[src/rtl/pipe_stage_fifo.sv]
// Incrementing pipeline stage with a DEPTH-entry result buffer between the
// DIR/ack_prev upstream handshake and the DOR/ack_from_next downstream handshake.
module pipe_stage_fifo #(
    parameter  int WIDTH = 8,
    parameter  int DEPTH = 4,
    parameter  int INC   = 1,
    parameter  int SAT   = 0,
    localparam int LVL_W = $clog2(DEPTH) + 1
) (
    input  logic             clk,
    input  logic             reset,
    input  logic             DIR,
    input  logic [WIDTH-1:0] data_in,
    output logic             ack_prev,
    output logic             DOR,
    output logic [WIDTH-1:0] data_out,
    input  logic             ack_from_next,
    output logic [LVL_W-1:0] level
);

    localparam int               PTR_W    = $clog2(DEPTH);
    localparam logic [WIDTH-1:0] INC_W    = WIDTH'(INC);
    localparam logic [LVL_W-1:0] FULL_LVL = LVL_W'(DEPTH);

    typedef enum logic {ACCEPT, HOLDOFF} state_t;

    state_t             state_reg, state_next;
    logic               ack_reg, ack_next;
    logic               dor_reg;
    logic [WIDTH-1:0]   data_out_reg;
    logic [PTR_W-1:0]   wr_ptr_reg, rd_ptr_reg, rd_ptr_next;
    logic [LVL_W-1:0]   count_reg, count_next;
    logic [WIDTH-1:0]   mem [DEPTH];

    logic               push, pop;
    logic [WIDTH:0]     sum_ext;
    logic               sat_hit;
    logic [WIDTH-1:0]   f_val;
    logic [WIDTH-1:0]   head_next;

    // One extra carry bit tells us whether the add overflowed.
    assign sum_ext = {1'b0, data_in} + {1'b0, INC_W};
    assign sat_hit = (SAT != 0) && sum_ext[WIDTH];
    assign f_val   = sat_hit ? '1 : sum_ext[WIDTH-1:0];

    always_comb begin
        state_next = state_reg;
        ack_next   = 1'b0;
        push       = 1'b0;
        case (state_reg)
            ACCEPT: begin
                if (DIR && (count_reg != FULL_LVL)) begin
                    push       = 1'b1;
                    ack_next   = 1'b1;
                    state_next = HOLDOFF;
                end
            end
            HOLDOFF: state_next = ACCEPT;
            default: state_next = ACCEPT;
        endcase
    end

    assign pop         = ack_from_next && (count_reg != '0);
    assign rd_ptr_next = pop ? rd_ptr_reg + PTR_W'(1) : rd_ptr_reg;

    always_comb begin
        count_next = count_reg;
        case ({push, pop})
            2'b10:   count_next = count_reg + LVL_W'(1);
            2'b01:   count_next = count_reg - LVL_W'(1);
            default: count_next = count_reg;
        endcase
    end

    // Forward the word being written when it lands in the next head slot,
    // so an empty buffer shows the new result right after the accept edge.
    assign head_next = (push && (wr_ptr_reg == rd_ptr_next)) ? f_val : mem[rd_ptr_next];

    always_ff @(posedge clk) begin
        if (push) begin
            mem[wr_ptr_reg] <= f_val;
        end
    end

    always_ff @(posedge clk or posedge reset) begin
        if (reset) begin
            state_reg    <= ACCEPT;
            ack_reg      <= 1'b0;
            dor_reg      <= 1'b0;
            data_out_reg <= '0;
            wr_ptr_reg   <= '0;
            rd_ptr_reg   <= '0;
            count_reg    <= '0;
        end else begin
            state_reg  <= state_next;
            ack_reg    <= ack_next;
            rd_ptr_reg <= rd_ptr_next;
            count_reg  <= count_next;
            dor_reg    <= (count_next != '0);
            if (push) begin
                wr_ptr_reg <= wr_ptr_reg + PTR_W'(1);
            end
            if (count_next != '0) begin
                data_out_reg <= head_next;
            end
        end
    end

    assign ack_prev = ack_reg;
    assign DOR      = dor_reg;
    assign data_out = data_out_reg;
    assign level    = count_reg;

endmodule

[config.mk]
export PLATFORM = asap7
export DESIGN_NAME = pipe_stage_fifo
export DESIGN_NICKNAME = d
export VERILOG_FILES = /design/src/rtl/pipe_stage_fifo.sv
export SDC_FILE = /design/constraint.sdc
export NUM_CORES = 1
export LEC_CHECK = 0
export BUFFER_PORTS_ARGS = -buffer_cell BUFx4_ASAP7_75t_R
export CELL_PAD_IN_SITES_DETAIL_PLACEMENT = 1
export CELL_PAD_IN_SITES_GLOBAL_PLACEMENT = 1
export CORE_UTILIZATION = 48
export CORNER = WC
export CTS_CLUSTER_SIZE = 16
export DETAILED_ROUTE_END_ITERATION = 6
export PLACE_DENSITY_LB_ADDON = 0.1
export SLEW_MARGIN = 5
export SYNTH_ARGS = -nofsm -noshare
export SYNTH_HDL_FRONTEND = slang
export SYNTH_SLANG_ARGS = --single-unit
[constraint.sdc]
# times in ps, capacitances in fF
create_clock -name clk -period 580 [get_ports clk]
set_clock_uncertainty 10 [all_clocks]
set_input_delay 116 -clock clk [delete_from_list [all_inputs] [get_ports clk]]
set_output_delay 116 -clock clk [all_outputs]
set_load 0.5 [all_outputs]
==> results of run 1 <==
-- area by class of cell --
| cell class | instances | area [um2] | share of cell area (%) |
|---|---|---|---|
| clock buffer | 6 | 0.437 | 1.00 |
| clock inverter | 2 | 0.175 | 0.400 |
| inverter | 31 | 1.43 | 3.27 |
| multi-input combinational | 187 | 20.4 | 46.7 |
| sequential | 49 | 15.8 | 36.1 |
| tap | 66 | 1.92 | 4.40 |
| tie | 17 | 0.744 | 1.70 |
| timing repair buffer | 29 | 2.81 | 6.44 |
-- critical path: cells and delay by family (launching register included) --
family,cells,cell delay [ps]
flip-flops,1,145
AND/OR/NAND/NOR,2,137
AO/OA/AOI/OAI,2,119
XOR/XNOR,1,69
-- cells in the final DEF, fill, tap and decap left out, types with 3 or more instances in the layout --
master / n
OAI21x1: 19
AO21x1: 3
XNOR2x2: 4
DFFHQNx1: 32
INVx1: 26
BUFx4: 24
DFFASRHQNx1: 17
NOR2x1: 3
BUFx2: 11
AND4x1: 3
OR4x1: 6
OR3x1: 15
OA21x2: 35
AND3x1: 12
INVx2: 5
TIEHIx1: 17
AO31x2: 8
AND2x2: 4
OA211x2: 6
XOR2x2: 7
OR2x2: 9
NAND2x1: 42
-- final timing paths --
kind	from	endpoint	slack [ps]	depth (start not counted)
max	level[2]$_DFF_PP0_	data_out[0]$_DFFE_PP0P_	73	5
min	reset	rd_ptr_reg[1]$_DFF_PP0_	73	2
max reg2reg	level[2]$_DFF_PP0_	data_out[0]$_DFFE_PP0P_	73	5
min reg2reg	mem[3][7]$_DFFE_PP_	mem[3][7]$_DFFE_PP_	84	2
max in group asynchronous	reset	data_out[3]$_DFFE_PP0P_	434	2
min in group clk	mem[3][7]$_DFFE_PP_	mem[3][7]$_DFFE_PP_	84	2
-- power breakdown --
part	internal, uW	switching [uW]
clock network	9.92	25.7
registers	144	29.8
logic	137	109
total	290	165
-- stage by stage --
| step | util [%] | total power, uW | setup WS, ps |
|---|---|---|---|
| after floorplan | - | 421 | 119 |
| after detailed placement | 53.3 | 425 | 83.9 |
| after global routing | 54.1 | 475 | 60.0 |
| after CTS | 54.1 | 459 | 74.5 |
| final | 54.1 | 456 | 72.7 |
| after global placement | 53.3 | 423 | 87.7 |
-- cell usage after synthesis (2+ instances only) --
| cell type | n |
|---|---|
| AO31x2 | 8 |
| DFFASRHQNx1 | 17 |
| AO21x1 | 3 |
| OAI21x1 | 19 |
| AND4x1 | 3 |
| XNOR2x2 | 4 |
| OA21x2 | 35 |
| DFFHQNx1 | 32 |
| BUFx3 | 4 |
| AND2x2 | 4 |
| OR4x1 | 6 |
| INVx2 | 5 |
| BUFx2 | 11 |
| INVx1 | 26 |
| XOR2x2 | 7 |
| OR2x2 | 9 |
| NAND2x1 | 42 |
| OA222x2 | 2 |
| OR3x1 | 15 |
| OA211x2 | 6 |
| BUFx6f | 9 |
| AND3x1 | 12 |
| NOR2x1 | 3 |
| AOI21x1 | 2 |
-- cell families after synthesis --
logic type / Yosys count
AO/OA/AOI/OAI: 76
XOR/XNOR: 12
flip-flops: 49
other: 1
buffers and inverters: 55
AND/OR/NAND/NOR: 99
-- layer usage --
metal | vias up | GRT usage (%) | part of all wire, %
M1 | 1005 | - | -
M2 | 1399 | 16.9 | 47
M3 | 88 | 13.8 | 47
M4 | 14 | 1.70 | 4.3
M5 | 0 | 1.59 | 2.2
M6 | 0 | 0 | 0
M7 | - | 0 | 0
==> results.cfg, run 1 <==
[drt]
drtIter0Drc = 53
drc = 0
drt-vias-per-instance = 6.48
wl_m4_um = 29
ant_nets = 0
m2Wirelength_um = 314
drt_first_pass_iters = 2
wl_per_cell_um = 1.74
wl_m3_um = 314
finalWirelength_um = 673
vias = 2506

[synth]
ys_seq_area_share_pct = 39.3
yosys_warnings = 1
synthSimpleGateAreaFrac_pct = 22.5
ys_ff_latch = 49
yosys.area_share.adder_pct = 0
synth_ff_type = DFFHQNx1
synth_compound_area_share_pct = 23.5
synth_area_um2 = 40.1
synth_cells = 292
synth_comb_area_leader = compound AO/OA/AOI/OAI gates
syn_avg_cell_area_um2 = 0.137
synth_top_area_share_pct = 23.3
synth_async_sr_flop_share_pct = 34.7
synth.area.top_cells = DFFHQNx1, DFFASRHQNx1, NAND2x1
synthXorXnorAreaFrac_pct = 4.83
yosys.area.top_type = DFFHQNx1
ys_types = 32

[grt]
grt.total_usage_pct = 7.00
grt_pass1_wl_um = 1120
grt_pass1_vias = 2373
grt_overflow = 0
grt_max_degree = 18

[setup_path]
crit_chain = AND3x2 > OR3x1 > XNOR2x1 > OAI21x1 > OA222x2
cp_slowest_cell = DFFASRHQNx1
cp_max_fo = 10
cp.required_ps = 629
end_kind = flop
worstSetupPathType = reg2reg
crit_arrival_ps = 556
start_kind = flop
slowest_delay_ps = 145

[run_status]
outcome = complete, no violations

[cts]
cts_sinks = 49
cts-root-buf = BUFx2
tritoncts = built
cts_buffers = 5
cts_hold_buffers = 0
postCtsSetupBuffers = 0
htree_levels = 2
clkLatencyLatePin_ps = 88
cts_buffer_depth = 2
clkSlewWorstSetupHoldPaths_ps = 74
cts_resized = 0

[timing]
tightest_slew_ps = 223
whs_ps = 72.5
clock.fmax_mhz = 1970
fin_crit_sh_pct = 87.5
min_period_ps = 507
hold_violations = 0
finalSetupViolations = 0
fin_tns_setup_ps = 0
rsz0062_at_grt = no
maxSlewHeadroom_pct = 30.2
maxSlewViolCount = 0

[floorplan]
start_util_pct = 49.6
die_y_um = 11.1
ios = 25
die-area_um2 = 124
dieWidth_um = 11.1
core.rowCount = 33
core_area_um2 = 80.8

[power_and_ir_drop]
vdd_ir_drop_max_mv = 2.31
cellLeakagePower_uw = 0.417
powerDensity_mw_per_mm2 = 10400

[placed_design]
dp_hpwl_um = 518
port_buffers = 24
gp_congestion = 0.572
dp.cells = 379
place_area_um2 = 43.1

[final_layout]
nFillCells = 542
largest_reg_flops = 32
drive_gt1_share_pct = 37.4
syn_to_final_growth_pct = 8.94
fin_area_um2 = 43.7
insertedDiodeCount = 0
num-nets-final = 332
stdcell_count = 387

[min_path]
min_path_type = in2async

[flow_run]
cap_violations = 0
(Power assumes the default switching activity.)
==> inputs of run 2 (changes only) <==
- PLACE_DENSITY: not set -> 0.91
- PLACE_DENSITY_LB_ADDON: 0.1 -> not set
==> results.cfg, run 2 (synthesis gave the netlist of run 1 again) <==
[cts]
clkSlewWorstSetupHoldPaths_ps = 73
clkLatencyLatePin_ps = 90
cts_buffer_depth = 2
tritoncts = built
cts_sinks = 49
cts-root-buf = BUFx2
cts_hold_buffers = 0
cts_resized = 0
cts_buffers = 5
postCtsSetupBuffers = 0
htree_levels = 2

[grt]
grt_pass1_wl_um = 1170
grt_pass1_vias = 2432
grt_max_degree = 18
grt_overflow = 0
grt.total_usage_pct = 7.25

[drt]
ant_nets = 0
wl_m4_um = 46
wl_m3_um = 334
vias = 2499
drt-vias-per-instance = 6.46
m2Wirelength_um = 293
wl_per_cell_um = 1.77
drt_first_pass_iters = 3
drc = 0
finalWirelength_um = 685
drtIter0Drc = 51

[floorplan]
ios = 25
start_util_pct = 49.6
core_area_um2 = 80.8
dieWidth_um = 11.1
die-area_um2 = 124
die_y_um = 11.1
core.rowCount = 33

[timing]
tightest_slew_ps = 218
fin_crit_sh_pct = 88.4
rsz0062_at_grt = no
maxSlewHeadroom_pct = 31.8
finalSetupViolations = 0
fin_tns_setup_ps = 0
min_period_ps = 513
maxSlewViolCount = 0
clock.fmax_mhz = 1950
hold_violations = 0

[final_layout]
syn_to_final_growth_pct = 9.89
final_cell_mix = NAND2x1, OA21x2, DFFHQNx1
largest_reg_flops = 32
num-nets-final = 332
insertedDiodeCount = 0
nFillCells = 553
fin_area_um2 = 44.1
drive_gt1_share_pct = 37.4
layout_commonest_cell = NAND2x1

[power_and_ir_drop]
powerDensity_mw_per_mm2 = 10700
vdd_ir_drop_max_mv = 2.49
finalPower_uw = 471
cellLeakagePower_uw = 0.427

[placed_design]
dp_hpwl_um = 531
gp_congestion = 0.576
place_area_um2 = 43.1
port_buffers = 24

[setup_path]
cp.required_ps = 657
crit_arrival_ps = 590
cp_max_fo = 14
worstSetupPathType = reg2reg
start_kind = flop
end_kind = flop

[run_status]
outcome = complete, no violations

[flow_run]
cap_violations = 0

[min_path]
min_path_type = in2async
-- run 2: through the flow --
step                util (%)  hold slack (ps)  std cells  setup WS, ps
finish                  54.5             71.4        387          67.1
global route            54.5             71.5        387          54.1
CTS                     54.5             71.7        387          70.1
detailed placement      53.3             86.1        379          77.6
global placement        53.3             85.4        379          88.9
floorplan                  -             83.5        308           119
-- run 2: power by group --
group	total, uW	switching (uW)	leakage [uW]	internal, uW
registers	174	30.1	0.148	144
logic	247	110	0.261	137
clock network	49.6	27.2	0.0178	22.3
-- run 2: routing by layer --
metal  vias to the layer above  track usage, %  share of wire (%)
M7                           -               0                  0
M6                           0               0                  0
M5                           0            1.59                1.6
M4                          14            1.70                6.7
M3                          98            14.6                 49
M2                        1382            17.2                 43
M1                        1005               -                  -
-- run 2: worst paths after layout --
kind                                     start                 endpoint  slack (ps)  depth (start not counted)
max reg2reg                 level[2]$_DFF_PP0_  data_out[4]$_DFFE_PP0P_          67                          6
min reg2reg                mem[3][0]$_DFFE_PP_      mem[3][0]$_DFFE_PP_          84                          2
min in group clk           mem[3][0]$_DFFE_PP_      mem[3][0]$_DFFE_PP_          84                          2
max in group asynchronous                reset  data_out[5]$_DFFE_PP0P_         437                          2
max                         level[2]$_DFF_PP0_  data_out[4]$_DFFE_PP0P_          67                          6
min                                      reset       level[1]$_DFF_PP0_          71                          2
-- run 2: layout make-up --
class,instances,area (um2),area share [%]
Tie cell,17,0.744,1.69
Inverter,31,1.43,3.24
Sequential cell,49,15.8,35.8
Timing Repair Buffer,29,2.81,6.38
Clock buffer,6,0.802,1.82
Clock inverter,2,0.190,0.430
Multi-Input combinational cell,187,20.4,46.3
Tap cell,66,1.92,4.37
-- run 2: worst max-delay path, cell delays in order (launching register included) --
cell         delay (ps)
DFFASRHQNx1         147
NAND3x1              60
AND4x1              122
BUFx2                68
OAI21x1              20
AO31x2               34
OA211x2              47
